This design was run with modified .lib files in place of the original ASAP7 PDK's. Gate delays, capacitances and power were changed (see the excerpt below), so these are not the results of the original ASAP7. The PDK's .lef, .gds and wire RC files are unchanged.

**src/rtl/fhn_stim_sequencer.sv**
```systemverilog
// rtl/fhn_stim_sequencer.sv - stimulus pulse-train sequencer and spike counter for an FHN neuron core
module fhn_stim_sequencer #(
    parameter int DATA_W = 16,
    parameter int CNT_W  = 16,
    parameter int NP_W   = 8
) (
    input  logic                     clk,
    input  logic                     rst,
    input  logic                     start,
    input  logic                     abort,
    input  logic signed [DATA_W-1:0] amp,
    input  logic        [CNT_W-1:0]  settle_len,
    input  logic        [CNT_W-1:0]  on_len,
    input  logic        [CNT_W-1:0]  off_len,
    input  logic        [NP_W-1:0]   n_pulses,
    input  logic signed [DATA_W-1:0] v_th_hi,
    input  logic signed [DATA_W-1:0] v_th_lo,
    input  logic signed [DATA_W-1:0] v,
    output logic signed [DATA_W-1:0] i_out,
    output logic                     core_rst,
    output logic                     busy,
    output logic                     done,
    output logic                     spike,
    output logic        [CNT_W-1:0]  spike_cnt
);

    typedef enum logic [2:0] {
        ST_IDLE,
        ST_SETTLE,
        ST_ON,
        ST_OFF,
        ST_FIN
    } state_t;

    state_t                   r_state;
    logic        [CNT_W-1:0]  r_phase_cnt;
    logic        [NP_W-1:0]   r_pulse_cnt;
    logic signed [DATA_W-1:0] r_amp;
    logic        [CNT_W-1:0]  r_on_len;
    logic        [CNT_W-1:0]  r_off_len;
    logic        [NP_W-1:0]   r_n_pulses;
    logic signed [DATA_W-1:0] r_th_hi;
    logic signed [DATA_W-1:0] r_th_lo;
    logic                     r_armed;
    logic signed [DATA_W-1:0] r_i_out;
    logic                     r_core_rst;
    logic                     r_busy;
    logic                     r_done;
    logic                     r_spike;
    logic        [CNT_W-1:0]  r_spike_cnt;

    logic w_det_active;
    logic w_hit;
    logic w_rearm;

    // A zero-length phase still occupies one cycle, so the down-counter loads len-1 clamped at 0.
    function automatic logic [CNT_W-1:0] f_load(input logic [CNT_W-1:0] len);
        return (len == '0) ? '0 : len - 1'b1;
    endfunction

    // The abort cycle is excluded so an aborted run keeps the count it had.
    assign w_det_active = ((r_state == ST_SETTLE) || (r_state == ST_ON) || (r_state == ST_OFF))
                          && !abort;
    assign w_hit        = r_armed && (v >= r_th_hi);
    assign w_rearm      = !r_armed && (v <= r_th_lo);

    always_ff @(posedge clk or negedge rst) begin
        if (!rst) begin
            r_state     <= ST_IDLE;
            r_phase_cnt <= '0;
            r_pulse_cnt <= '0;
            r_amp       <= '0;
            r_on_len    <= '0;
            r_off_len   <= '0;
            r_n_pulses  <= '0;
            r_th_hi     <= '0;
            r_th_lo     <= '0;
            r_armed     <= 1'b1;
            r_i_out     <= '0;
            r_core_rst  <= 1'b1;
            r_busy      <= 1'b0;
            r_done      <= 1'b0;
            r_spike     <= 1'b0;
            r_spike_cnt <= '0;
        end else begin
            r_done  <= 1'b0;
            r_spike <= 1'b0;

            if (w_det_active) begin
                if (w_hit) begin
                    r_spike <= 1'b1;
                    r_armed <= 1'b0;
                    if (r_spike_cnt != '1) begin
                        r_spike_cnt <= r_spike_cnt + 1'b1;
                    end
                end else if (w_rearm) begin
                    r_armed <= 1'b1;
                end
            end

            if (r_state == ST_IDLE) begin
                if (start) begin
                    r_amp       <= amp;
                    r_on_len    <= on_len;
                    r_off_len   <= off_len;
                    r_n_pulses  <= n_pulses;
                    r_th_hi     <= v_th_hi;
                    r_th_lo     <= v_th_lo;
                    r_spike_cnt <= '0;
                    r_pulse_cnt <= '0;
                    r_armed     <= 1'b1;
                    if (n_pulses == '0) begin
                        r_done <= 1'b1;
                    end else begin
                        r_state     <= ST_SETTLE;
                        r_phase_cnt <= f_load(settle_len);
                        r_core_rst  <= 1'b0;
                        r_busy      <= 1'b1;
                        r_i_out     <= '0;
                    end
                end
            end else if (abort) begin
                r_state    <= ST_IDLE;
                r_i_out    <= '0;
                r_core_rst <= 1'b1;
                r_busy     <= 1'b0;
            end else begin
                case (r_state)
                    ST_SETTLE: begin
                        if (r_phase_cnt == '0) begin
                            r_state     <= ST_ON;
                            r_phase_cnt <= f_load(r_on_len);
                            r_i_out     <= r_amp;
                        end else begin
                            r_phase_cnt <= r_phase_cnt - 1'b1;
                        end
                    end
                    ST_ON: begin
                        if (r_phase_cnt == '0) begin
                            r_state     <= ST_OFF;
                            r_phase_cnt <= f_load(r_off_len);
                            r_pulse_cnt <= r_pulse_cnt + 1'b1;
                            r_i_out     <= '0;
                        end else begin
                            r_phase_cnt <= r_phase_cnt - 1'b1;
                        end
                    end
                    ST_OFF: begin
                        if (r_phase_cnt == '0) begin
                            if (r_pulse_cnt == r_n_pulses) begin
                                r_state <= ST_FIN;
                                r_done  <= 1'b1;
                            end else begin
                                r_state     <= ST_ON;
                                r_phase_cnt <= f_load(r_on_len);
                                r_i_out     <= r_amp;
                            end
                        end else begin
                            r_phase_cnt <= r_phase_cnt - 1'b1;
                        end
                    end
                    ST_FIN: begin
                        r_state    <= ST_IDLE;
                        r_core_rst <= 1'b1;
                        r_busy     <= 1'b0;
                    end
                    default: begin
                        r_state    <= ST_IDLE;
                        r_i_out    <= '0;
                        r_core_rst <= 1'b1;
                        r_busy     <= 1'b0;
                    end
                endcase
            end
        end
    end

    assign i_out     = r_i_out;
    assign core_rst  = r_core_rst;
    assign busy      = r_busy;
    assign done      = r_done;
    assign spike     = r_spike;
    assign spike_cnt = r_spike_cnt;

endmodule
```
**config.mk**
```make
export PLATFORM = asap7
export DESIGN_NAME = fhn_stim_sequencer
export DESIGN_NICKNAME = d
export VERILOG_FILES = /design/src/rtl/fhn_stim_sequencer.sv
export SDC_FILE = /design/constraint.sdc
export NUM_CORES = 1
export LEC_CHECK = 0
export ABC_AREA = 1
export BC_NLDM_LIB_FILES = /design/modified/asap7sc7p5t_AO_RVT_FF_nldm_211120.lib /design/modified/asap7sc7p5t_INVBUF_RVT_FF_nldm_220122.lib /design/modified/asap7sc7p5t_OA_RVT_FF_nldm_211120.lib /design/modified/asap7sc7p5t_SIMPLE_RVT_FF_nldm_211120.lib /design/modified/asap7sc7p5t_SEQ_RVT_FF_nldm_220123.lib
export BUFFER_PORTS_ARGS = -buffer_cell BUFx3_ASAP7_75t_R
export CAP_MARGIN = 25
export CORE_MARGIN = 1.5
export CORE_UTILIZATION = 45
export CORNER = BC
export CTS_CLUSTER_DIAMETER = 5
export DETAILED_ROUTE_END_ITERATION = 10
export GPL_ROUTABILITY_DRIVEN = 1
export PLACE_DENSITY = 0.68
export RECOVER_POWER = 100
export SYNTH_ARGS = -nofsm -noshare
export SYNTH_HDL_FRONTEND = slang
export SYNTH_SLANG_ARGS = --single-unit
```
**constraint.sdc**
```tcl
# times in ps, capacitances in fF
create_clock -name clk -period 410 [get_ports clk]
set_input_delay 20.5 -clock clk [delete_from_list [all_inputs] [get_ports clk]]
set_output_delay 20.5 -clock clk [all_outputs]
set_load 1 [all_outputs]
```
**asap7_excerpts/config.mk**
```make
# From asap7/config.mk (excerpt)
# The design's config.mk overrides what is set with ?=.
export DONT_USE_CELLS          = *x1p*_ASAP7* *xp*_ASAP7*
export DONT_USE_CELLS          += SDF* ICG*
export IO_PLACER_H             ?= M4
export IO_PLACER_V             ?= M5
export MIN_ROUTING_LAYER       ?= M2
export MIN_CLK_ROUTING_LAYER   ?= M4
export MAX_ROUTING_LAYER       ?= M7
```
**asap7_excerpts/tech.lef**
```lef
# From asap7/lef/asap7_tech_1x_201209.lef (excerpt)
LAYER M1
  TYPE ROUTING ;
  DIRECTION VERTICAL ;
  PITCH 0.036 ;
  WIDTH 0.018 ;
END M1
LAYER M2
  TYPE ROUTING ;
  DIRECTION HORIZONTAL ;
  WIDTH 0.018 ;
  PITCH 0.045 0.036 ;
END M2
LAYER M3
  TYPE ROUTING ;
  DIRECTION VERTICAL ;
  PITCH 0.036 ;
  WIDTH 0.018 ;
END M3
LAYER M4
  TYPE ROUTING ;
  DIRECTION HORIZONTAL ;
  PITCH 0.048 ;
  WIDTH 0.024 ;
END M4
LAYER M5
  TYPE ROUTING ;
  DIRECTION VERTICAL ;
  PITCH 0.048 ;
  WIDTH 0.024 ;
END M5
LAYER M6
  TYPE ROUTING ;
  DIRECTION HORIZONTAL ;
  PITCH 0.064 ;
  WIDTH 0.032 ;
END M6
LAYER M7
  TYPE ROUTING ;
  DIRECTION VERTICAL ;
  PITCH 0.064 ;
  WIDTH 0.032 ;
  TYPE ROUTING ;
  DIRECTION VERTICAL ;
END M7
# From asap7/lef/asap7sc7p5t_28_R_1x_220121a.lef (excerpt)
SITE asap7sc7p5t
  CLASS CORE ;
  SIZE 0.054 BY 0.270 ;
END asap7sc7p5t
```
**asap7_excerpts/setRC.tcl**
```tcl
# From asap7/setRC.tcl (excerpt)
# kohm/um and fF/um, for estimates until the routed wires are extracted.
set_layer_rc -layer M2 -resistance 4.62311E-02 -capacitance 1.84542E-01
set_layer_rc -layer M3 -resistance 3.63251E-02 -capacitance 1.53955E-01
set_layer_rc -layer M4 -resistance 2.03083E-02 -capacitance 1.89434E-01
set_layer_rc -layer M5 -resistance 1.93005E-02 -capacitance 1.71593E-01
set_layer_rc -layer M6 -resistance 1.18619E-02 -capacitance 1.76146E-01
set_layer_rc -layer M7 -resistance 1.25311E-02 -capacitance 1.47030E-01
set_wire_rc -signal -resistance 3.23151E-02 -capacitance 1.73323E-01
set_wire_rc -clock -resistance 5.13971E-02 -capacitance 1.44549E-01
```
**asap7_excerpts/modified/cells.lib**
```liberty
/* modified .lib (not the original values) */
/* Excerpt of the modified library that the flow read. Cells: for some kinds of gate, the type with
   the most instances after synthesis of run 1. Some cells of the worst setup path after synthesis
   of run 1 are included. Some of that path's arcs have their delay table, with only the index
   points near the path's slews and loads. Where several tables fit an arc's edges, the slowest sets
   its delay; tables that set no delay on this path are left out. The other tables are samples, cut
   to their first index points. All files have the units and conditions of the first. Other cells,
   attributes and tables are omitted. */
/* /design/modified/asap7sc7p5t_AO_RVT_FF_nldm_211120.lib (modified) */
library (asap7sc7p5t_AO_RVT_FF_nldm_211120) {
  delay_model : table_lookup;
  capacitive_load_unit (1,ff);
  leakage_power_unit : "1pW";
  time_unit : "1ps";
  voltage_unit : "1V";
  nom_voltage : 0.77;
  lu_table_template (delay_template_7x7_x1) {
    variable_1 : input_net_transition;
    variable_2 : total_output_net_capacitance;
  }
  cell (AO21x1_ASAP7_75t_R) {
    area : 0.08748;
    pin (Y) {
      direction : output;
      function : "(A1 * A2) + (B)";
      timing () {
        related_pin : "A1";
        timing_sense : positive_unate;
        timing_type : combinational;
        cell_fall (delay_template_7x7_x1) {
          index_1 ("10, 20, 40");
          index_2 ("0.72, 1.44, 2.88");
          values ( \
            "15.1196, 17.215, 20.8514", \
            "17.8809, 19.9934, 23.6366", \
            "21.9209, 24.081, 27.8288" \
          );
        }
      }
    }
    pin (A1) {
      direction : input;
      capacitance : 0.539407;
    }
    pin (A2) {
      direction : input;
      capacitance : 0.551731;
    }
    pin (B) {
      direction : input;
      capacitance : 0.551983;
    }
  }
  cell (AOI21x1_ASAP7_75t_R) {
    area : 0.11664;
    leakage_power () {
      value : 99.3749;
    }
    pin (Y) {
      direction : output;
      function : "(!A1 * !B) + (!A2 * !B)";
    }
    pin (A1) {
      direction : input;
      capacitance : 1.07862;
    }
    pin (A2) {
      direction : input;
      capacitance : 0.9481;
    }
    pin (B) {
      direction : input;
      capacitance : 1.08021;
    }
  }
}
/* /design/modified/asap7sc7p5t_INVBUF_RVT_FF_nldm_220122.lib (modified) */
library (asap7sc7p5t_INVBUF_RVT_FF_nldm_211120) {
  lu_table_template (delay_template_7x7_x1) {
    variable_1 : input_net_transition;
    variable_2 : total_output_net_capacitance;
  }
  cell (BUFx2_ASAP7_75t_R) {
    area : 0.0729;
    leakage_power () {
      value : 84.3692;
    }
    pin (Y) {
      direction : output;
      function : "A";
      timing () {
        related_pin : "A";
        timing_sense : positive_unate;
        timing_type : combinational;
        cell_rise (delay_template_7x7_x1) {
          index_1 ("5, 10, 20");
          index_2 ("1.44, 2.88");
          values ( \
            "9.88141, 11.6623", \
            "11.0687, 12.8451", \
            "13.1729, 14.9382" \
          );
        }
      }
    }
    pin (A) {
      direction : input;
      capacitance : 0.398159;
    }
  }
  cell (INVx1_ASAP7_75t_R) {
    area : 0.04374;
    leakage_power () {
      value : 34.8993;
    }
    pin (Y) {
      direction : output;
      function : "!A";
      timing () {
        related_pin : "A";
        timing_sense : negative_unate;
        timing_type : combinational;
        cell_rise (delay_template_7x7_x1) {
          index_1 ("5, 10, 20");
          index_2 ("0.72, 1.44, 2.88");
          values ( \
            "4.22141, 5.82654, 8.96965", \
            "5.42272, 7.19338, 10.3223", \
            "7.1228, 9.47477, 13.1809" \
          );
        }
      }
    }
    pin (A) {
      direction : input;
      capacitance : 0.574321;
    }
  }
}
/* /design/modified/asap7sc7p5t_OA_RVT_FF_nldm_211120.lib (modified) */
library (asap7sc7p5t_OA_RVT_FF_nldm_211120) {
  lu_table_template (delay_template_7x7_x1) {
    variable_1 : input_net_transition;
    variable_2 : total_output_net_capacitance;
  }
  power_lut_template (power_template_7x7_x1) {
    variable_1 : input_transition_time;
    variable_2 : total_output_net_capacitance;
  }
  cell (OA21x2_ASAP7_75t_R) {
    area : 0.10206;
    pin (Y) {
      direction : output;
      function : "(A1 * B) + (A2 * B)";
      timing () {
        related_pin : "B";
        timing_sense : positive_unate;
        timing_type : combinational;
        when : "(A1 * !A2)";
        cell_rise (delay_template_7x7_x1) {
          index_1 ("5, 10");
          index_2 ("1.44, 2.88, 5.76");
          values ( \
            "16.545, 19.1469, 23.6132", \
            "17.4815, 20.0818, 24.5483" \
          );
        }
      }
    }
    pin (A1) {
      direction : input;
      capacitance : 0.420483;
    }
    pin (A2) {
      direction : input;
      capacitance : 0.440973;
    }
    pin (B) {
      direction : input;
      capacitance : 0.432698;
    }
  }
  cell (OAI21x1_ASAP7_75t_R) {
    area : 0.11664;
    leakage_power () {
      value : 111.721;
    }
    pin (Y) {
      direction : output;
      function : "(!A1 * !A2) + (!B)";
      internal_power () {
        related_pin : "B";
        when : "(!A1 * A2)";
        rise_power (power_template_7x7_x1) {
          index_1 ("5, 10");
          index_2 ("0.72, 1.44, 2.88");
          values ( \
            "0.627663, 0.6398, 0.65668", \
            "0.613123, 0.620446, 0.635921" \
          );
        }
      }
    }
    pin (A1) {
      direction : input;
      capacitance : 0.842663;
    }
    pin (A2) {
      direction : input;
      capacitance : 0.733666;
    }
    pin (B) {
      direction : input;
      capacitance : 0.937645;
    }
  }
}
/* /design/modified/asap7sc7p5t_SIMPLE_RVT_FF_nldm_211120.lib (modified) */
library (asap7sc7p5t_SIMPLE_RVT_FF_nldm_250407) {
  lu_table_template (delay_template_7x7) {
    variable_1 : input_net_transition;
    variable_2 : total_output_net_capacitance;
  }
  power_lut_template (power_template_7x7) {
    variable_1 : input_transition_time;
    variable_2 : total_output_net_capacitance;
  }
  cell (AND2x2_ASAP7_75t_R) {
    area : 0.08748;
    cell_leakage_power : 116.065;
    leakage_power () {
      value : 116.065;
    }
    pin (Y) {
      direction : output;
      function : "(A * B)";
      timing () {
        related_pin : "A";
        timing_sense : positive_unate;
        timing_type : combinational;
        cell_rise (delay_template_7x7) {
          index_1 ("5, 10");
          index_2 ("1.44, 2.88");
          values ( \
            "17.885, 20.9474", \
            "19.0787, 22.1382" \
          );
        }
      }
    }
    pin (A) {
      direction : input;
      capacitance : 0.492008;
    }
    pin (B) {
      direction : input;
      capacitance : 0.502;
    }
  }
  cell (NAND2x1_ASAP7_75t_R) {
    area : 0.08748;
    cell_leakage_power : 61.3392;
    leakage_power () {
      value : 61.3392;
    }
    pin (Y) {
      direction : output;
      function : "(!A) + (!B)";
      internal_power () {
        related_pin : "B";
        rise_power (power_template_7x7) {
          index_1 ("5, 10, 20");
          index_2 ("0.72, 1.44");
          values ( \
            "0.243452, 0.266172", \
            "0.222043, 0.241755", \
            "0.214474, 0.226266" \
          );
        }
      }
    }
    pin (A) {
      direction : input;
      capacitance : 0.938713;
    }
    pin (B) {
      direction : input;
      capacitance : 0.940078;
    }
  }
  cell (NAND3x2_ASAP7_75t_R) {
    area : 0.2916;
    pin (Y) {
      direction : output;
      function : "(!A) + (!B) + (!C)";
      timing () {
        related_pin : "A";
        timing_sense : negative_unate;
        timing_type : combinational;
        cell_fall (delay_template_7x7) {
          index_1 ("20, 40");
          index_2 ("2.88, 5.76");
          values ( \
            "9.86736, 13.4055", \
            "11.9364, 16.6059" \
          );
        }
      }
    }
    pin (A) {
      direction : input;
      capacitance : 2.51526;
    }
    pin (B) {
      direction : input;
      capacitance : 2.45422;
    }
    pin (C) {
      direction : input;
      capacitance : 2.27705;
    }
  }
  cell (NOR2x1_ASAP7_75t_R) {
    area : 0.08748;
    cell_leakage_power : 56.8824;
    leakage_power () {
      value : 56.8824;
    }
    pin (Y) {
      direction : output;
      function : "(!A * !B)";
      timing () {
        related_pin : "A";
        timing_sense : negative_unate;
        timing_type : combinational;
        cell_rise (delay_template_7x7) {
          index_1 ("5, 10");
          index_2 ("0.72, 1.44");
          values ( \
            "8.51189, 10.8817", \
            "10.0408, 12.4863" \
          );
        }
      }
    }
    pin (A) {
      direction : input;
      capacitance : 0.926024;
    }
    pin (B) {
      direction : input;
      capacitance : 0.938561;
    }
  }
  cell (OR4x1_ASAP7_75t_R) {
    area : 0.10206;
    cell_leakage_power : 47.1202;
    leakage_power () {
      value : 47.1202;
    }
    pin (Y) {
      direction : output;
      function : "(A) + (B) + (C) + (D)";
      timing () {
        related_pin : "A";
        timing_sense : positive_unate;
        timing_type : combinational;
        cell_fall (delay_template_7x7) {
          index_1 ("5, 10, 20");
          index_2 ("0.72, 1.44, 2.88, 5.76");
          values ( \
            "16.7088, 18.9225, 22.5487, 28.6468", \
            "17.5168, 19.7335, 23.3515, 29.4493", \
            "19.5994, 21.8053, 25.4196, 31.5224" \
          );
        }
      }
    }
    pin (A) {
      direction : input;
      capacitance : 0.486128;
    }
    pin (B) {
      direction : input;
      capacitance : 0.454097;
    }
    pin (C) {
      direction : input;
      capacitance : 0.453127;
    }
    pin (D) {
      direction : input;
      capacitance : 0.466528;
    }
  }
  cell (TIEHIx1_ASAP7_75t_R) {
    area : 0.04374;
    cell_leakage_power : 0.778361;
    leakage_power () {
      value : 0.778361;
    }
    pin (H) {
      direction : output;
      function : "1";
    }
  }
  cell (XOR2x2_ASAP7_75t_R) {
    area : 0.16038;
    cell_leakage_power : 167.183;
    leakage_power () {
      value : 167.183;
    }
    pin (Y) {
      direction : output;
      function : "(A * !B) + (!A * B)";
      timing () {
        related_pin : "A";
        timing_sense : non_unate;
        timing_type : combinational;
        cell_rise (delay_template_7x7) {
          index_1 ("5, 10, 20");
          index_2 ("1.44, 2.88");
          values ( \
            "22.2974, 24.7928", \
            "23.7137, 26.2132", \
            "26.177, 28.6785" \
          );
        }
      }
    }
    pin (A) {
      direction : input;
      capacitance : 0.746869;
    }
    pin (B) {
      direction : input;
      capacitance : 0.811305;
    }
  }
}
/* /design/modified/asap7sc7p5t_SEQ_RVT_FF_nldm_220123.lib (modified) */
library (asap7sc7p5t_SEQ_RVT_FF_nldm_220123) {
  lu_table_template (delay_template_7x7) {
    variable_1 : input_net_transition;
    variable_2 : total_output_net_capacitance;
  }
  power_lut_template (passive_power_template_7x1) {
    variable_1 : input_transition_time;
  }
  cell (DFFASRHQNx1_ASAP7_75t_R) {
    area : 0.37908;
    leakage_power () {
      value : 213.552;
    }
    pin (QN) {
      direction : output;
      function : "IQN";
      timing () {
        related_pin : "CLK";
        timing_sense : non_unate;
        timing_type : rising_edge;
        cell_rise (delay_template_7x7) {
          index_1 ("5, 10");
          index_2 ("2.88, 5.76, 11.52");
          values ( \
            "42.1379, 50.9449, 65.9262", \
            "43.5284, 52.3336, 67.3486" \
          );
        }
      }
    }
    pin (CLK) {
      direction : input;
      capacitance : 0.372332;
      internal_power () {
        when : "(!D * !RESETN * !SETN * !QN)";
        rise_power (passive_power_template_7x1) {
          index_1 ("5, 10, 20");
          values ( \
            "0.30774, 0.303287, 0.298974" \
          );
        }
      }
    }
    pin (D) {
      direction : input;
      capacitance : 0.461337;
    }
    pin (RESETN) {
      direction : input;
      capacitance : 0.594153;
    }
    pin (SETN) {
      direction : input;
      capacitance : 0.8617;
    }
    ff (IQN,IQNN) {
      clear : "!SETN";
      clocked_on : "CLK";
      next_state : "!D";
      preset : "!RESETN";
    }
  }
}
```
The following results are with the modified .lib, not the original.
# Use of the excerpt's cells after synthesis of run 1
[synth_cell_usage]
columns = ["lib_cell", "n", "area_um2"]
rows = [
  ["INVx1", 166, 7.261],
  ["NAND2x1", 161, 14.084],
  ["DFFASRHQNx1", 152, 57.620],
  ["BUFx2", 146, 10.643],
  ["OAI21x1", 102, 11.897],
  ["OA21x2", 98, 10.002],
  ["AOI21x1", 79, 9.215],
  ["NOR2x1", 72, 6.299],
  ["AO21x1", 68, 5.949],
  ["OR4x1", 56, 5.715],
  ["XOR2x2", 40, 6.415],
  ["AND2x2", 4, 0.350],
  ["NAND3x2", 1, 0.292],
  ["TIEHIx1", 1, 0.044],
  ["types not in the excerpt (20)", 93, 11.052],
  ["total", 1239, 156.837],
]

# Slew, load and delay along the worst setup path after synthesis of run 1
# OpenSTA, ideal clock, no wires.
[synth_path_start]
path_type = "flip-flop to flip-flop"
launch_clock_arrival_ps = 0.0
[synth_path_arcs]
columns = ["lib_cell", "arc", "edges", "in_slew_ps", "fanout", "output_load_fF", "cell_delay_ps"]
rows = [
  ["DFFASRHQNx1", "CLK to QN", "rise to rise", 0.0, 4, 4.36, 45.3],
  ["NAND3x2", "A to Y", "rise to fall", 32.6, 4, 3.25, 11.7],
  ["OR4x1", "A to Y", "fall to fall", 16.7, 1, 0.48, 18.2],
  ["BUFx3", "A to Y", "fall to fall", 6.7, 7, 5.14, 12.7],
  ["OR4x1", "A to Y", "fall to fall", 9.1, 5, 3.93, 25.4],
  ["OR4x1", "A to Y", "fall to fall", 19.8, 4, 2.20, 23.7],
  ["AO21x1", "A1 to Y", "fall to fall", 13.4, 2, 0.90, 16.6],
  ["BUFx3", "A to Y", "fall to fall", 7.8, 10, 7.25, 14.4],
  ["NAND2x1", "B to Y", "fall to rise", 11.7, 1, 0.43, 6.9],
  ["OA21x2", "B to Y", "rise to rise", 7.8, 1, 0.40, 15.2],
  ["BUFx2", "A to Y", "rise to rise", 5.9, 1, 0.46, 8.9],
]
[synth_capture]
t_arrival_ps = 198.8
t_required_ps = 396.9
setup_slack_ps = 198.0

The following results are with the modified .lib, not the original.
==> results.md, run 1 <==
- Num CTS Buffers: 17
- Switch share: 0.327
- H-tree depth: 4
- Critical path cell sequence: NAND2x1 > INVx1 > NAND2x2 > NOR2x2 > BUFx2 > INVx3 > BUFx2 > BUFx2 > OA21x2
- Pins Over Slew Limit: 0
- Reg-to-reg startpoint: r_state[2]
- Vias in the first global route: 10800
- DP Worst Slack: 73.1 ps
- Cell area after synthesis: 157 um2
- Global-route wire length before repair: 5490 um
- Critical Path AT: 380 ps
- Internal Power: 2.28 mW
- Top layer in use: M5
- CP Launch Point: r_state[2]
- Most frequent cells in the layout: BUFx2, INVx1, NAND2x1
- GP Congestion: 0.564
- Power Density: 17900 nW/um2
- Setup WS post-layout: 58.2 ps
- Residual DRC: 0
- Clock transition at path regs: 9 ps
- Die Ht: 21.7 um
- Share of cells above drive strength 1: 0.340
- Setup bufs post-CTS: 0
- Clock Tree Root: BUFx4
- P_sw: 1.10 mW
- Fmax: 2840 MHz
- DP Wirelength: 2460 um
- Peak VDD IR: 4.81 mV
- Final core occ: 0.552
- Critical-path top delay cell: BUFx2
- Post-synth cell types: 34
- Drt pass-1 iters: 4
- WL final: 3390 um
- Lkg Pwr: 99.8 nW
- I/O pin cnt: 160
- Syn Inst Count: 1239
- M4 WL: 352 um
- Std cell rows: 68
- Worst setup EP type: flop
- Core area: 342 um2
- Clk buf depth: 2
- Port bufs: 159
- Yosys Warn Count: 1
- Comb power frac: 0.492
- Horiz. Die Dim: 21.7 um
- CTS sink cnt: 152
- Fillers: 1794
- Setup TNS Final: 0 ps
- Final hold violations: 0
- Post-Syn Area per Cell: 0.127 um2
- Least-Margin Pin Slew: 253 ps
- Largest net degree at the start of global routing: 83
- Commonest non-fill, non-tap cell in the layout: BUFx2
- Critical path peak fanout: 51
- Footprint of the multi-input gates: 79.7 um2
- Minimum clock period: 352 ps
- Via/cell ratio: 6.68
- Worst Path Class, Setup: flop to flop
- Register area share after synthesis: 0.367
- Setup violators final: 0
- Worst path most repeated cell: BUFx2
- FF/Latch Area: 57.6 um2
- Worst Skew: 3.82 ps
- M3 wire length: 1570 um
- Worst min-delay path class: input pin to flop
- NumNets Final: 1724
- Status: finished, final reports clean
- Initial Util: 0.459
- DR iter-0 viols: 262
- Drt wl/cell: 1.94 um
- Total GRT Usage: 0.0883
- Max capacitance violation total: 0
- Seq cells post-synth: 152
- Req. time, crit path: 439 ps
- Startpoint Class: flop
- Sequential power share: 0.297
- Final worst-path cycle share: 0.858
- RSZ-0062 raised after global routing: no
- Max incr delay on CP: 48 ps
- Antenna Cells: 0
- Via count: 11700
- Worst slew margin: 0.211
- Antenna Nets Post-Route: 0
- CTS tree: built
- Grt ovf: 0
- Area Overhead vs Synth: 20.3%
- Wl on M2: 1340 um
- Hold_sp: settle_len[0]
- Worst skew pair latency: 43 ps
- Die ar.: 470 um2
- Clk pwr share: 0.211
Yosys cell counts, drive strengths merged:
cell type | number | share of area
AOI22 | 3 | 0.0028
OR2 | 16 | 0.0089
XNOR2 | 3 | 0.0031
OR5 | 11 | 0.0082
BUF | 159 | 0.076
AOI221 | 2 | 0.0026
AND3 | 3 | 0.0017
AOI211 | 1 | 0.0011
OAI22 | 17 | 0.016
INV | 169 | 0.048
AND2 | 4 | 0.0022
XOR2 | 40 | 0.041
TIEHI | 1 | 0.00028
DFFASRHQN | 152 | 0.37
AOI21 | 79 | 0.059
OR3 | 8 | 0.0045
OAI21 | 102 | 0.076
OA21 | 98 | 0.064
AO22 | 6 | 0.0050
AO21 | 68 | 0.038
NAND3 | 6 | 0.0070
NAND2 | 162 | 0.091
NOR2 | 73 | 0.041
OR4 | 56 | 0.036
state kept, by name, indices dropped and copies added (netlist names):
name         flops
r_on_len        16
r_th_hi         16
r_pulse_cnt      8
r_n_pulses       8
r_off_len       16
core_rst         1
r_armed          1
done             1
r_amp           16
spike            1
busy             1
spike_cnt       16
r_state          3
r_th_lo         16
r_phase_cnt     16
i_out           16
final timing paths:
kind | to | slack [ps] | cells after the start
max reg2reg | r_amp[4] | 58 | 9
min in group asynchronous | i_out[2] | 5 | 5
max in group asynchronous | core_rst | 252 | 6
min reg2reg | core_rst | 35 | 1
min | r_phase_cnt[0] | 3 | 6
max | r_amp[4] | 58 | 9
metal layers:
layer,vias up,GRT usage
M1,4537,-
M2,6340,0.211
M3,686,0.167
M4,118,0.0274
M5,0,0.0285
M6,0,0
M7,-,0
worst max-delay path: cells and delay by family, from the launching register on:
| kind | cells | cell delay (ps) |
|---|---|---|
| AOI/OAI and AO/OA | 1 | 30 |
| DFF | 1 | 47 |
| buffers and inverters | 5 | 157 |
| and+or+nand+nor | 3 | 67 |
power by group through the flow:
stage,Combinational [mW],Sequential (mW),Clock [mW]
finish,1.66,1.00,0.715
floorplan,1.72,0.970,0
detailed placement,1.64,1.01,0
global route,1.75,1.02,0.740
CTS,1.70,1.00,0.723
global placement,1.62,1.01,0
layout make-up:
class	instances	area share
Clock buffer	22	0.0260
Clock inverter	10	0.00549
Inverter	169	0.0396
Multi-Input combinational cell	758	0.423
Sequential cell	152	0.305
Tap cell	136	0.0210
Tie cell	152	0.0352
Timing Repair Buffer	350	0.145
kinds of logic (layout without fill, tap and decap cells):
logic type      Yosys count  in the layout  share of synthesized area
compound gates          376            376                      0.264
xor+xnor                 43             43                     0.0440
buf+inv                 328            551                      0.124
flops                   152            152                      0.367
other cells               1            152                   0.000279
simple gates            339            339                      0.201
metrics by stage:
step	hold slack [ps]	cells	instance area (um2)	total power, mW
3_5_place_dp	34.3	1533	170	2.65
4_1_cts	0.153	1744	189	3.42
5_1_grt	0.329	1749	189	3.51
3_3_place_gp	34.2	1532	170	2.63
2_1_floorplan	-2.97	1390	163	2.69
6_report	3.41	1749	189	3.38
what timing repair did:
item / CTS / global route
hold endpoints to repair: 117 / 7
hold buffers: 179 / 4
gates resized for setup: 0 / 0
setup endpoints to repair: 0 / 0
Power figures use the tool's default switching activity.
==> inputs of run 2 (changes only) <==
--- a/config.mk
+++ b/config.mk
@@ -10,12 +10,12 @@
 export BUFFER_PORTS_ARGS = -buffer_cell BUFx3_ASAP7_75t_R
 export CAP_MARGIN = 25
 export CORE_MARGIN = 1.5
-export CORE_UTILIZATION = 45
+export CORE_UTILIZATION = 55
 export CORNER = BC
 export CTS_CLUSTER_DIAMETER = 5
 export DETAILED_ROUTE_END_ITERATION = 10
 export GPL_ROUTABILITY_DRIVEN = 1
-export PLACE_DENSITY = 0.68
+export PLACE_DENSITY = 0.8
 export RECOVER_POWER = 100
 export SYNTH_ARGS = -nofsm -noshare
 export SYNTH_HDL_FRONTEND = slang
The following results are with the modified .lib, not the original.
==> run 2 against run 1 <==
Compared with the run above:
- fmax increased by 0.69%
- power increased by 4.8%
- register-to-register slack improved by 2 ps
- largest power group unchanged
==> results.md, run 2 (synthesis results as in run 1) <==
- Status: finished, final reports clean (unchanged)
- Worst Path Class, Setup: flop to flop (unchanged)
- Initial Util: 0.556 (was 0.459)
- Horiz. Die Dim: 19.9 um (was 21.7 um)
- Commonest non-fill, non-tap cell in the layout: BUFx2 (unchanged)
- CTS tree: built (unchanged)
- Die ar.: 395 um2 (was 470 um2)
- Minimum clock period: 349 ps (was 352 ps)
- Setup violators final: 0 (unchanged)
- Total GRT Usage: 0.105 (was 0.0883)
- Internal Power: 2.43 mW (was 2.28 mW)
- Largest net degree at the start of global routing: 135 (was 83)
- Via count: 11700 (about the same)
- Reg-to-reg startpoint: r_state[0] (was r_state[2])
- DP Wirelength: 2340 um (was 2460 um)
- Via/cell ratio: 6.79 (was 6.68)
- Lkg Pwr: 101 nW (was 99.8 nW)
- Setup TNS Final: 0 ps (unchanged)
- Final worst-path cycle share: 0.852 (was 0.858)
- Critical-path top delay cell: NAND2x1 (was BUFx2)
- I/O pin cnt: 160 (unchanged)
- Drt wl/cell: 1.95 um (was 1.94 um)
- DP Worst Slack: 108 ps (was 73.1 ps)
- Power consumption: 3.54 mW (was 3.38 mW)
- CP Launch Point: r_state[0] (was r_state[2])
- Comb power frac: 0.475 (was 0.492)
- Fin cells: 1731 (was 1749)
- Num CTS Buffers: 17 (unchanged)
- Core area: 282 um2 (was 342 um2)
- Setup WS post-layout: 60.6 ps (was 58.2 ps)
- NumNets Final: 1718 (was 1724)
- Std cell rows: 62 (was 68)
- Startpoint Class: flop (unchanged)
- Worst path most repeated cell: NAND2x1 (was BUFx2)
- Peak VDD IR: 6.91 mV (was 4.81 mV)
- Port bufs: 159 (unchanged)
- Worst setup EP type: flop (unchanged)
- Global-route wire length before repair: 5390 um (was 5490 um)
- GP Congestion: 0.557 (was 0.564)
- Worst hold slack: 1.76 ps (was 3.41 ps)
- Switch share: 0.314 (was 0.327)
- Clk pwr share: 0.242 (was 0.211)
- Max incr delay on CP: 67 ps (was 48 ps)
- Sequential power share: 0.283 (was 0.297)
- Hold_sp: n_pulses[3] (was settle_len[0])
- Req. time, crit path: 437 ps (was 439 ps)
- H-tree depth: 4 (unchanged)
- Dpl cells: 1522 (was 1533)
- Power Density: 18800 nW/um2 (was 17900 nW/um2)
- Final hold violations: 0 (unchanged)
- Clock transition at path regs: 9 ps (about the same)
- Least-Margin Pin Slew: 246 ps (was 253 ps)
- P_sw: 1.11 mW (was 1.10 mW)
- Antenna Cells: 0 (unchanged)
- Setup bufs post-CTS: 0 (unchanged)
- Die Ht: 19.9 um (was 21.7 um)
- Critical Path AT: 376 ps (was 380 ps)
- CTS sink cnt: 152 (unchanged)
- Vias in the first global route: 11000 (was 10800)
- Clock Tree Root: BUFx4 (unchanged)
- Share of cells above drive strength 1: 0.337 (was 0.340)
- WL final: 3380 um (was 3390 um)
- Antenna Nets Post-Route: 0 (unchanged)
- Area Overhead vs Synth: 20.4% (was 20.3%)
- Fmax: 2860 MHz (was 2840 MHz)
- Worst slew margin: 0.231 (was 0.211)
- Max capacitance violation total: 0 (unchanged)
- RSZ-0062 raised after global routing: no (unchanged)
- Residual DRC: 0 (unchanged)
- Critical path peak fanout: 134 (was 51)
- Critical path cell sequence: NAND2x1 > INVx1 > NAND2x1 > NOR2x2 > BUFx2 > INVx3 > BUFx6f > OA21x2 (was NAND2x1 > INVx1 > NAND2x2 > NOR2x2 > BUFx2 > INVx3 > BUFx2 > BUFx2 > OA21x2)
- Worst min-delay path class: input pin to flop (unchanged)
- Worst skew pair latency: 42 ps (was 43 ps)
- Drt pass-1 iters: 4 (unchanged)
- Most frequent cells in the layout: BUFx2, INVx1, NAND2x1 (unchanged)
- Grt ovf: 0 (unchanged)
- Pins Over Slew Limit: 0 (unchanged)
- Clk buf depth: 2 (unchanged)
- Worst Skew: 3.18 ps (was 3.82 ps)
- DR iter-0 viols: 218 (was 262)
==> run 2: cell types whose count changed in the layout (fill, tap and decap cells not counted) <==
cell / before / now
BUFx2: 227 / 218
BUFx24: 3 / 6
BUFx3: 123 / 125
BUFx6f: 0 / 1
CKINVDCx5p33: 1 / 0
INVx2: 1 / 2
INVx3: 5 / 1
INVx4: 4 / 5
NAND2x1: 161 / 162
NAND2x2: 1 / 0
==> run 2: area by class of cell <==
class	instances	area [um2]
clock buffer	25	6.23
multi-input combinational	758	79.7
fill	1385	93.3
sequential	152	57.6
clock inverter	7	0.569
tie	152	6.65
inverter	169	7.46
tap	124	3.62
timing repair buffer	344	27.0
==> run 2: path summary, 6_finish.rpt <==
| kind | endpoint | slack (ps) | cells after the start |
|---|---|---|---|
| max in group asynchronous | r_armed | 296 | 5 |
| max | r_th_lo[14] | 61 | 8 |
| min reg2reg | core_rst | 34 | 1 |
| min | r_n_pulses[3] | 2 | 3 |
| min in group asynchronous | r_n_pulses[2] | 6 | 4 |
| max reg2reg | r_th_lo[14] | 61 | 8 |
==> run 2: per-layer routing <==
metal  part of all wire  global-route usage  vias to the layer above  wire (um)
M7                    0                   0                        -          0
M6                    0                   0                        0          0
M5                0.040              0.0288                        0        134
M4                 0.12              0.0275                      104        394
M3                 0.48               0.203                      754       1620
M2                 0.37               0.254                     6363       1240
M1                    -                   -                     4525          -
==> run 2: power groups by stage <==
| stage | logic [mW] | registers (mW) | clock network, mW |
|---|---|---|---|
| 3_5_place_dp | 1.64 | 1.01 | 0 |
| 2_1_floorplan | 1.72 | 0.970 | 0 |
| 6_report | 1.68 | 1.00 | 0.857 |
| 5_1_grt | 1.76 | 1.02 | 0.877 |
| 3_3_place_gp | 1.62 | 1.01 | 0 |
| 4_1_cts | 1.69 | 1.00 | 0.861 |
==> run 2: repair_timing <==
item,4_1_cts,5_1_grt
endpoints found under the hold margin,132,11
resized for setup,0,0
hold buffers,166,11
==> run 2: through the flow <==
| step | util | instance area, um2 |
|---|---|---|
| 3_5_place_dp | 0.603 | 170 |
| 2_1_floorplan | - | 163 |
| 4_1_cts | 0.670 | 189 |
| 5_1_grt | 0.669 | 189 |
| 3_3_place_gp | 0.602 | 170 |
| 6_report | 0.669 | 189 |
==> run 2: critical path: cells and delay by family, from the launching register on <==
| family | cells | cell delay [ps] |
|---|---|---|
| and+or+nand+nor | 3 | 100 |
| buffers and inverters | 4 | 65 |
| DFF | 1 | 47 |
| AOI/OAI and AO/OA | 1 | 38 |
==> inputs of run 3 (changes only) <==
--- a/config.mk
+++ b/config.mk
@@ -10,12 +10,12 @@
 export BUFFER_PORTS_ARGS = -buffer_cell BUFx3_ASAP7_75t_R
 export CAP_MARGIN = 25
 export CORE_MARGIN = 1.5
-export CORE_UTILIZATION = 55
+export CORE_UTILIZATION = 58
 export CORNER = BC
 export CTS_CLUSTER_DIAMETER = 5
 export DETAILED_ROUTE_END_ITERATION = 10
 export GPL_ROUTABILITY_DRIVEN = 1
-export PLACE_DENSITY = 0.8
+export PLACE_DENSITY = 0.83
 export RECOVER_POWER = 100
 export SYNTH_ARGS = -nofsm -noshare
 export SYNTH_HDL_FRONTEND = slang
The following results are with the modified .lib, not the original.
==> run 3 against run 2 <==
Compared with the run above:
- via count up 0.26%
- critical endpoint is now r_phase_cnt[11]
- worst setup slack better by 8.4 ps
- non-clock buffer count down 13
- register-to-register slack better by 8 ps
- count of clock-buffer cells in the layout down 6
- combinational power about the same
- largest cell class unchanged
- flip-flop and latch count unchanged
- largest power group unchanged
- routed wire length down 2.5%
==> results.md, run 3 (synthesis results as in run 1) <==
- Clk buf depth: 2 (unchanged)
- Worst Path Class, Setup: flop to flop (unchanged)
- Worst Skew: 3.71 ps (was 3.18 ps)
- Clock Tree Root: BUFx4 (unchanged)
- Wl on M2: 1170 um (was 1240 um)
- Setup WS post-layout: 68.9 ps (was 60.6 ps)
- Worst hold slack: 2.12 ps (was 1.76 ps)
- Global-route wire length before repair: 5330 um (was 5390 um)
- Port bufs: 159 (unchanged)
- Startpoint Class: flop (unchanged)
- Worst slew margin: 0.334 (was 0.231)
- R2R Setup Slk: 69 ps (was 61 ps)
- Top layer in use: M5 (unchanged)
- I/O pin cnt: 160 (unchanged)
- Std cell rows: 60 (was 62)
- Setup TNS Final: 0 ps (unchanged)
- Power Density: 17500 nW/um2 (was 18800 nW/um2)
- Reg-to-reg startpoint: r_state[0] (unchanged)
- DP Wirelength: 2340 um (about the same)
- Worst min-delay path class: input pin to flop (unchanged)
- Initial Util: 0.590 (was 0.556)
- Die ar.: 378 um2 (was 395 um2)
- Via/cell ratio: 6.87 (was 6.79)
- Lkg Pwr: 97.8 nW (was 101 nW)
- Largest net degree at the start of global routing: 135 (unchanged)
- Final worst-path cycle share: 0.832 (was 0.852)
- DP Worst Slack: 106 ps (was 108 ps)
- NumNets Final: 1705 (was 1718)
- Critical Path AT: 368 ps (was 376 ps)
- Fmax: 2930 MHz (was 2860 MHz)
- Status: finished, final reports clean (unchanged)
- Total GRT Usage: 0.104 (was 0.105)
- Peak VDD IR: 6.34 mV (was 6.91 mV)
- Antenna Nets Post-Route: 0 (unchanged)
- Req. time, crit path: 437 ps (about the same)
- Share of cells above drive strength 1: 0.331 (was 0.337)
- Area Overhead vs Synth: 18.3% (was 20.4%)
- Minimum clock period: 341 ps (was 349 ps)
- Hold EP: r_n_pulses[2] (was r_n_pulses[3])
- Die Ht: 19.4 um (was 19.9 um)
- Num CTS Buffers: 17 (unchanged)
- Least-Margin Pin Slew: 213 ps (was 246 ps)
- Fillers: 1247 (was 1385)
- Residual DRC: 0 (unchanged)
- Clock transition at path regs: 9 ps (about the same)
- GP Congestion: 0.563 (was 0.557)
- Worst setup EP type: flop (unchanged)
- Final hold violations: 0 (unchanged)
- Grt ovf: 0 (unchanged)
- Setup violators final: 0 (unchanged)
- CTS sink cnt: 152 (unchanged)
- Critical path peak fanout: 24 (was 134)
- WL final: 3300 um (was 3380 um)
- R2R Path End: r_phase_cnt[11] (was r_th_lo[14])
- Max capacitance violation total: 0 (unchanged)
- Drt pass-1 iters: 4 (unchanged)
- Worst Hold Path Cells: 3 (unchanged)
- Horiz. Die Dim: 19.4 um (was 19.9 um)
- Via count: 11800 (was 11700)
- M3 wire length: 1570 um (was 1620 um)
- Vias in the first global route: 10900 (was 11000)
- RSZ-0062 raised after global routing: no (unchanged)
- Most frequent cells in the layout: BUFx2, INVx1, NAND2x1 (unchanged)
- Pins Over Slew Limit: 0 (unchanged)
- Final core occ: 0.697 (was 0.669)
- Antenna Cells: 0 (unchanged)
- Worst skew pair latency: 42 ps (about the same)
- Hold_sp: n_pulses[2] (was n_pulses[3])
- H-tree depth: 4 (unchanged)
- M4 WL: 428 um (was 394 um)
- DR iter-0 viols: 251 (was 218)
- Core area: 266 um2 (was 282 um2)
- Drt wl/cell: 1.92 um (was 1.95 um)
- Commonest non-fill, non-tap cell in the layout: BUFx2 (unchanged)
- CTS tree: built (unchanged)
- Worst-case reg-to-reg path depth: 12 (was 8)
## run 3: how the worst max path moves through the flow
stage / depth (start not counted) / endpoint / from
6_report: 12 / r_phase_cnt[11] / r_state[0]
5_1_grt: 12 / r_phase_cnt[11] / r_state[0]
4_1_cts: 12 / r_phase_cnt[11] / r_state[0]
3_5_place_dp: 12 / r_phase_cnt[10] / r_state[0]
3_3_place_gp: 12 / r_phase_cnt[3] / r_state[0]
2_1_floorplan: 10 / r_state[0] / r_phase_cnt[1]
## run 3: layout make-up
type / instances / area (um2) / area share
multi-input cells: 758 / 79.7 / 0.429
flip-flops and latches: 152 / 57.6 / 0.311
well taps: 120 / 3.50 / 0.0189
clock inverters: 13 / 1.06 / 0.00574
inverters: 169 / 7.46 / 0.0402
tie cells: 152 / 6.65 / 0.0358
clock buffers: 19 / 3.51 / 0.0189
repair buffers: 331 / 26.0 / 0.140
## run 3: report_power, final
part	internal, mW	switching (mW)
clock network	0.370	0.188
logic	0.934	0.746
registers	0.824	0.180
## run 3: critical path, stage by stage (launching register included)
cell         delay, ps
DFFASRHQNx1         47
NAND2x1             12
INVx1               11
NAND2x1             50
NOR2x2              17
BUFx2               29
INVx3                7
NAND2x1             10
AND3x1              25
OAI21x1             50
INVx4               32
NOR2x1              18
AOI21x1             10
## run 3: timing repair
| item | CTS | global route |
|---|---|---|
| hold buffers | 150 | 15 |
| gates resized for setup | 0 | 0 |
| setup buffers | 0 | 0 |
| endpoints found under the hold margin | 115 | 15 |
## run 3: per-layer routing
| metal | global-route usage | up-vias |
|---|---|---|
| M1 | - | 4499 |
| M2 | 0.250 | 6313 |
| M3 | 0.201 | 861 |
| M4 | 0.0310 | 104 |
| M5 | 0.0284 | 0 |
| M6 | 0 | 0 |
| M7 | 0 | - |
## run 3: stage by stage
stage | power, mW | instance area (um2) | instances
4_1_cts | 3.25 | 185 | 1699
6_report | 3.24 | 185 | 1714
2_1_floorplan | 2.69 | 163 | 1390
3_5_place_dp | 2.64 | 170 | 1517
5_1_grt | 3.35 | 185 | 1714
3_3_place_gp | 2.62 | 169 | 1516
